## config.mk

```make
export PLATFORM = ihp-sg13g2
export DESIGN_NAME = rec_df_ram1_arbiter
export DESIGN_NICKNAME = d
export VERILOG_FILES = /design/src/rtl/rec_df_ram1_arbiter.sv
export SDC_FILE = /design/constraint.sdc
export NUM_CORES = 1
export LEC_CHECK = 0
export BUFFER_PORTS_ARGS = -buffer_cell sg13g2_buf_4
export CAP_MARGIN = 20
export CORE_MARGIN = 17
export CORE_UTILIZATION = 40
export DETAILED_ROUTE_END_ITERATION = 8
export PLACE_DENSITY = 0.7
export SLEW_MARGIN = 20
export SYNTH_ARGS = -nofsm -noshare
export SYNTH_HDL_FRONTEND = slang
export SYNTH_SLANG_ARGS = --single-unit
```

## constraint.sdc

```tcl
create_clock -name clk -period 2.05 [get_ports clk]
set_clock_uncertainty 0.15 [all_clocks]
set_input_delay 0.41 -clock clk [delete_from_list [all_inputs] [get_ports clk]]
set_output_delay 0.41 -clock clk [all_outputs]
set_load 0.02 [all_outputs]
```

## src/rtl/rec_df_ram1_arbiter.sv

```systemverilog
// Single-port RAM arbiter between the reconstruction writer (rec) and the deblocking reader (DF).
// Grants and RAM strobes are combinational; hold copies, starvation counter and read-valid pipe are registered.
module rec_df_ram1_arbiter #(
  parameter int unsigned STARVE_MAX = 4,
  parameter int unsigned RAM_DEPTH  = 96
) (
  input  logic        clk,
  input  logic        reset,
  input  logic        rec_req,
  input  logic [6:0]  rec_addr,
  input  logic [31:0] rec_din,
  output logic        rec_gnt,
  input  logic        DF_req,
  input  logic [6:0]  DF_addr,
  output logic        DF_gnt,
  output logic        DF_dout_valid,
  output logic        rec_DF_RAM1_cs_n,
  output logic        rec_DF_RAM1_wr,
  output logic [6:0]  rec_DF_RAM1_addr,
  output logic [31:0] rec_DF_RAM1_din,
  input  logic        err_clr,
  output logic        addr_err
);

  localparam int unsigned AW = 7;
  localparam int unsigned DW = 32;
  localparam int unsigned CW = 3;

  logic [CW-1:0] starve_cnt;
  logic [AW-1:0] addr_hold;
  logic [DW-1:0] din_hold;
  logic [1:0]    valid_pipe;

  logic rec_win;
  logic rec_in_range;
  logic df_in_range;
  logic rec_access;
  logic df_access;
  logic bad_grant;

  // Arbitration and RAM strobe generation; reset forces every strobe idle.
  always_comb begin
    rec_win          = 1'b0;
    rec_gnt          = 1'b0;
    DF_gnt           = 1'b0;
    rec_in_range     = (32'(rec_addr) < RAM_DEPTH);
    df_in_range      = (32'(DF_addr) < RAM_DEPTH);
    rec_access       = 1'b0;
    df_access        = 1'b0;
    bad_grant        = 1'b0;
    rec_DF_RAM1_cs_n = 1'b1;
    rec_DF_RAM1_wr   = 1'b0;
    rec_DF_RAM1_addr = addr_hold;
    rec_DF_RAM1_din  = din_hold;
    if (!reset) begin
      rec_win    = rec_req && (!DF_req || (starve_cnt == CW'(STARVE_MAX)));
      rec_gnt    = rec_win;
      DF_gnt     = DF_req && !rec_win;
      rec_access = rec_gnt && rec_in_range;
      df_access  = DF_gnt && df_in_range;
      bad_grant  = (rec_gnt && !rec_in_range) || (DF_gnt && !df_in_range);
      if (rec_access) begin
        rec_DF_RAM1_cs_n = 1'b0;
        rec_DF_RAM1_wr   = 1'b1;
        rec_DF_RAM1_addr = rec_addr;
        rec_DF_RAM1_din  = rec_din;
      end else if (df_access) begin
        rec_DF_RAM1_cs_n = 1'b0;
        rec_DF_RAM1_addr = DF_addr;
      end
    end
  end

  // Starvation counter: counts consecutive cycles rec waits while requesting.
  always_ff @(posedge clk or posedge reset) begin
    if (reset) begin
      starve_cnt <= '0;
    end else if (!rec_req || rec_gnt) begin
      starve_cnt <= '0;
    end else if (starve_cnt != CW'(STARVE_MAX)) begin
      starve_cnt <= starve_cnt + CW'(1);
    end
  end

  // Hold copies so the RAM bus keeps its last driven address/data when idle.
  always_ff @(posedge clk or posedge reset) begin
    if (reset) begin
      addr_hold <= '0;
      din_hold  <= '0;
    end else begin
      if (rec_access || df_access) addr_hold <= rec_DF_RAM1_addr;
      if (rec_access)              din_hold  <= rec_din;
    end
  end

  // Read-valid pipe matches the RAM's two-cycle read latency.
  always_ff @(posedge clk or posedge reset) begin
    if (reset) begin
      valid_pipe <= '0;
    end else begin
      valid_pipe <= {valid_pipe[0], DF_gnt};
    end
  end

  assign DF_dout_valid = valid_pipe[1];

  // Sticky address error; a new error beats a simultaneous clear.
  always_ff @(posedge clk or posedge reset) begin
    if (reset) begin
      addr_err <= 1'b0;
    end else if (bad_grant) begin
      addr_err <= 1'b1;
    end else if (err_clr) begin
      addr_err <= 1'b0;
    end
  end

endmodule

```

; ---- Yosys cells after proc, flatten, opt, wreduce, memory -nomap -nowiden
; Index checks and enable logic that the tools add are counted.
[op_classes]
mux = 19
reduce_logical = 17
n_addsub = 1
magnitude_cmp = 2
n_eq_ne = 2
[ops]
columns = operator, n
row1 = $mux 32, 2
row2 = $mux 7, 3
row3 = $lt 7x7->1 const B, 2
row4 = $mux 1, 12
row5 = $logic_and 1x1->1, 6
row6 = $mux 3, 2
row7 = $logic_not 1->1, 5
row8 = $logic_or 1x1->1, 4
row9 = $reduce_bool 2->1, 2
row10 = $add 3x1->3 const B, 1
row11 = $eq 3x3->1 const B, 1
row12 = $ne 3x3->1 const B, 1
[totals]
out_inout_bits = 45
word_cells = 46
regBits = 45

; ---- Depth between registers and ports, before layout
; Gate-level depths: netlist (run 1).
[depth]
depth_word = 9
ltp_mapped = 7

; ---- Least setup slack after synthesis (run 1)
; Ideal clock, no wire load.
[synth_timing]
path_kind = input -> output
startpoint = input port reset
endpoint = output port rec_DF_RAM1_addr[1]
path_buffers = 1
arrival_time_ps = 1621
setup_slack_ps = -131
path_stages = 3
cell_sequence = inv_2 > buf_1 > a22oi_1
[synth_between]
elab_chain_cells = 1
[synth_lines]
columns = item, line
row1 = from (decl), 8  ; input logic reset,
row2 = $mux 7, 55  ; if (!reset) begin
row3 = to (decl), 19  ; output logic [6:0] rec_DF_RAM1_addr,
; Every way passes these cells.

; ---- Worst setup path in the final report (run 1)
[layout_timing]
startpoint = input port rec_req
endpoint = output port rec_DF_RAM1_din[16]
[layout_between]
elab_chain_cells = 4
[layout_lines]
columns = item, line
row1 = from (decl), 9  ; input logic rec_req,
row2 = $logic_and 1x1->1, 56  ; rec_win = rec_req && (!DF_req || (starve_cnt == CW'(STARVE_MAX)));
row3 = $logic_and 1x1->1, 59  ; rec_access = rec_gnt && rec_in_range;
row4 = $mux 32, 62  ; if (rec_access) begin
row5 = $mux 32, 55
row6 = to (decl), 20  ; output logic [31:0] rec_DF_RAM1_din,
; Every way passes these cells.

==> results of run 1 <==
==> cell usage after synthesis, types with 2 or more instances <==
library cell and n:
or2_1 2, nor2b_2 2, nor2_1 3, buf_8 5, nand2b_1 6, nor3_1 2, dfrbpq_1 45, o21ai_1 9
mux2_1 33, nand2_1 3, a22oi_1 14, inv_1 8
==> flip-flops by register name, indices dropped and copies added (netlist names) <==
signal and flops:
starve_cnt 3, addr_err 1, din_hold 32, addr_hold 7
valid_pipe 2
==> power groups by stage <==
stage               sequential (mW)  combinational (mW)  clock, mW
floorplan                      1.43               0.281          0
global placement               1.44               0.579          0
detailed placement             1.44               0.587          0
CTS                            1.43               0.590      0.363
global route                   1.44               0.620      0.394
finish                         1.43               0.581      0.351
==> layer usage <==
metal | vias up | track usage | part of all wire
Metal5 | - | 0 | 0
Metal1 | 784 | - | -
Metal2 | 626 | 0.145 | 0.50
Metal3 | 8 | 0.111 | 0.50
Metal4 | 0 | 0 | 0.0057
==> worst max-delay path by stage <==
stage             from             endpoint  slack (ns)
4_1_cts        rec_req   rec_DF_RAM1_din[0]        0.02
6_report       rec_req  rec_DF_RAM1_din[16]        0.08
5_1_grt        rec_req  rec_DF_RAM1_din[16]       0.003
3_5_place_dp   rec_req  rec_DF_RAM1_din[30]        0.02
3_3_place_gp   rec_req   rec_DF_RAM1_din[1]        0.07
2_1_floorplan  rec_req  rec_DF_RAM1_addr[1]        0.28
==> logic make-up after synthesis <==
| logic type | Yosys count |
|---|---|
| AOI/OAI and AO/OA | 28 |
| xor gates and xnor gates | 2 |
| buffers and inverters | 16 |
| DFF | 45 |
| muxes | 33 |
| and+or+nand+nor | 21 |
==> layout make-up <==
class | instances | area (um2) | share of cell area
repair buffers | 114 | 1590 | 0.311
inverters | 9 | 50.8 | 0.00994
multi-input cells | 84 | 1120 | 0.219
flip-flops and latches | 45 | 2210 | 0.432
clock buffers | 9 | 131 | 0.0256
clock inverters | 3 | 16.3 | 0.00319
==> through the flow <==
stage          instances  instance area [um2]
3_3_place_gp         251                 4950
3_5_place_dp         251                 4950
4_1_cts              263                 5100
2_1_floorplan        145                 3510
6_report             264                 5110
5_1_grt              264                 5110
==> cell usage in the layout, fill, tap and decap left out <==
master / netlist / final
buf_4: 0 / 107
dfrbpq_1: 45 / 44
mux2_1: 33 / 33
a22oi_1: 14 / 14
buf_1: 1 / 12
inv_1: 8 / 11
o21ai_1: 9 / 9
nand2b_1: 6 / 6
nand2_1: 3 / 3
nor2_1: 3 / 3
buf_8: 5 / 3
nor2b_2: 2 / 2
or2_1: 2 / 2
nor3_1: 2 / 2
inv_2: 1 / 1
nor2b_1: 1 / 1
a21o_2: 1 / 1
and3_2: 0 / 1
a21oi_1: 1 / 1
a221oi_1: 1 / 1
a21oi_2: 1 / 1
a21o_1: 1 / 1
xnor2_1: 1 / 1
nand3_1: 1 / 1
xor2_1: 1 / 1
buf_2: 1 / 1
dfrbpq_2: 0 / 1
==> critical path, stage by stage <==
cell and delay (ns):
buf_4 0.07, nor2b_2 0.13, a21o_2 0.14, and3_2 0.18, buf_8 0.10, buf_4 0.11, mux2_1 0.18, buf_4 0.10
==> repair_timing <==
action / CTS / global route
setup buffers: 0 / 1
resized for setup: 0 / 3
setup endpoints to repair: 0 / 20
==> metrics, run 1 <==
Detailed Route WL 7420 um; final core utilization 0.605; syn avg cell area 24.2 um2; Detailed Route Iter0 Violations 38; Seq pwr share 0.606; Total Power 2.36 mW; RSZ-0062 raised after global routing no; Main synth FF type dfrbpq_1; fin crit period 1.97 ns; fillcell total 425; Slew Limit Fails 0; post-route setup TNS 0 ns; Worst EP required 1.49 ns; synthesized cell area 3510 um2; Reg2Reg Setup Slack 0.73 ns; P_leak 256 nW; Setup crit start kind input port; CTS tree done; Clock Latency Late Sink 0.22 ns; hold_ws 0.0497 ns; largest net degree at the start of global routing 9; pins over their fanout limit 0; Unique masters post-synth 25; initial antenna violation count 0; Metal3 Routed Length 3680 um; Post-Syn Nets 196; Yosys warning count 1; Tot GR Track Use 0.0631; HP Start valid_pipe[0]; Via Count 1418; Final nets 314; VDD IR max 0.00503 V; max cap viols 0; Yosys reg bits 45; Hold Vio Cnt, Final 0; WL/cell 28.1 um; Worst Max-Slew Pin Slew 0.236 ns; Hold Path End valid_pipe[1]; Pwr per Cell Area 462 nW/um2; critical path capture point type primary output; CP max FO 8; clock root buffer master buf_4; tap cell count 0; cell count after synthesis 145; R2R depth 6; Worst Hold Class register to register; Clock Path Buffers 2; crit path kind input port to primary output; Crit Reg-Reg Endpoint din_hold[16]; Gate power share 0.246; Die W 128 um; Top-Level Pins 96; CTS Buf Count 9; status finished clean; buffers added on ports 95; Synth area leaders dfrbpq_1, mux2_1, a22oi_1; highest clock rate 508 MHz; FP Rows 24; ant diodes 0; Routed Metal2 length 3690 um; Syn-to-layout area delta 45.7%; htree depth 3; Final Setup Violations 0; DP HPWL 6170 um; switching share of power 0.204; clock sinks 45; hold_buf cts 0; internal power 1.88 mW; Synth area leader dfrbpq_1; vias in the first global route 1605; Remaining DRCs 0; Hold Path Cell Cnt 0; WP data arrival 1.41 ns; Rel. slew slack 0.906; die height 128 um; die area 16300 um2; setup ws final 0.0828 ns; initial cell density of the core 0.415; Simple-Gate Fraction of Synth Area 0.0543; post-route ant nets 0; Via density 5.37; Worst-path clk slew 0.04 ns; total gr overflow 0; NetSw 0.481 mW; Seq/Total Area, Yosys 0.629; Compound-Gate Fraction of Synth Area 0.0852; gpl congestion 0.555; worst r2r src starve_cnt[2]; ratio of cells with drive above 1 in the final layout 0.447; drt first pass iters 4; core footprint 8450 um2; main combinational cell family by area after synthesis multiplexers; Clock Power Share 0.148; Place WS 0.0244 ns; mux contribution to synthesized area 0.171; first-pass GRT wire length 10900 um; Metal4 wire len 42 um; final period utilization 0.960; Yosys top cell area share 0.629; xor-xnor portion of the synthesized cell area 0.00828
No activity file was read; power rests on OpenSTA's default activity.
==> inputs of run 2 (changes only) <==
- CORE_MARGIN: 17 -> 35
- RECOVER_POWER: unset -> 100
==> metrics, run 2 (same netlist as run 1, synthesis figures left out) <==
WL/cell 34.5 um; Final Setup Violations 0; FP Rows 24; Metal4 wire len 13 um; Worst Max-Slew Pin Slew 0.237 ns; Top-Level Pins 96; tap cell count 0; RSZ-0062 raised after global routing no; Final nets 314; pins over their fanout limit 0; Routed Metal2 length 3980 um; Clock Path Buffers 2; status finished clean; post-route ant nets 0; Detailed Route Iter0 Violations 44; Cell Chain, Critical Path buf_4 -> nor2b_2 -> a21o_2 -> and3_2 -> buf_4 -> buf_8 -> mux2_1 -> buf_1; Syn-to-layout area delta 40.4%; P_leak 262 nW; Worst Path Buf+Inv 4; Worst Hold Class register to register; largest net degree at the start of global routing 9; first-pass GRT wire length 12700 um; critical path capture point type primary output; buffers added on ports 95; cell mode on critical path buf_4; CP max FO 8; post_cts resized 0; Hold Vio Cnt, Final 0; CTS tree done; htree depth 3; Total Power 2.32 mW; hold_buf cts 0; Pwr per Cell Area 471 nW/um2; Final Non-Filler Cells 264; postcts setup bufs 0; DP HPWL 7900 um; ratio of cells with drive above 1 in the final layout 0.352; Reg with most FFs din_hold; crit path kind input port to primary output; hold_ws 0.0477 ns; Slowest-stage cell, CP and3_2; Remaining DRCs 0; die area 26800 um2; Worst-path clk slew 0.04 ns; CTS Buf Count 9; drt first pass iters 4; post-route setup TNS 0 ns; Top Registers din_hold x32, addr_hold x7, starve_cnt x3; final period utilization 0.969; max incr delay on CP 0.17 ns; Setup crit start kind input port; highest clock rate 504 MHz; Detailed Route WL 9110 um; WP data arrival 1.43 ns; family with the most delay on the worst path buffers and inverters; core footprint 8490 um2; Die W 164 um; Via Count 1492; placed instance count 252; Rel. slew slack 0.905; Via density 5.65; clock sinks 45; fin crit period 1.99 ns; gpl congestion 0.580; total gr overflow 0; initial antenna violation count 0; Worst EP required 1.49 ns; clock root buffer master buf_4; max FFs per register 32; Slew Limit Fails 0; ant diodes 0; initial cell density of the core 0.413; Tot GR Track Use 0.0458; commonest non-fill, non-tap cells in the layout buf_4, dfrbpq_1, buf_1; Metal3 Routed Length 5110 um; fillcell total 448; commonest non-fill, non-tap cell in the layout buf_4; die height 164 um; VDD IR max 0.00293 V; max cap viols 0; Clock Latency Late Sink 0.23 ns; vias in the first global route 1670
==> run 2: area by class of cell <==
class / count / area [um2] / area share
clock inverter: 3 / 16.3 / 0.00332
inverter: 9 / 49.0 / 0.00995
timing repair buffer: 114 / 1410 / 0.286
clock buffer: 9 / 131 / 0.0265
sequential: 45 / 2200 / 0.448
multi-input combinational: 84 / 1120 / 0.227
==> run 2: stage by stage <==
| stage | utilization | worst slack (ns) | cell area, um2 |
|---|---|---|---|
| final | 0.580 | 0.0643 | 4920 |
| after global routing | 0.580 | 0.0106 | 4920 |
| after CTS | 0.600 | 0.0395 | 5100 |
| after detailed placement | 0.583 | 0.0482 | 4950 |
| after global placement | 0.583 | 0.0658 | 4950 |
| after floorplan | - | 0.276 | 3510 |
==> run 2: worst paths after layout <==
kind	startpoint	to	slack, ns	depth (start not counted)
worst max-delay path	rec_req	rec_DF_RAM1_din[10]	0.06	8
worst min-delay path	valid_pipe[0]	valid_pipe[1]	0.05	0
worst max register to register	starve_cnt[2]	din_hold[27]	0.73	6
worst min register to register	valid_pipe[0]	valid_pipe[1]	0.05	0
max in group asynchronous	reset	din_hold[0]	0.50	6
min in group asynchronous	reset	addr_err	0.52	3
==> run 2: per-layer routing <==
layer	vias to the layer above	global-route usage	share of wire
Metal1	786	-	-
Metal2	701	0.0920	0.44
Metal3	5	0.0906	0.56
Metal4	0	0	0.0014
Metal5	-	0	0
==> run 2: report_power, final <==
part	total, mW	internal, mW	switching, mW
Sequential	1.43	1.40	0.0291
Clock	0.350	0.166	0.184
Combinational	0.543	0.269	0.274
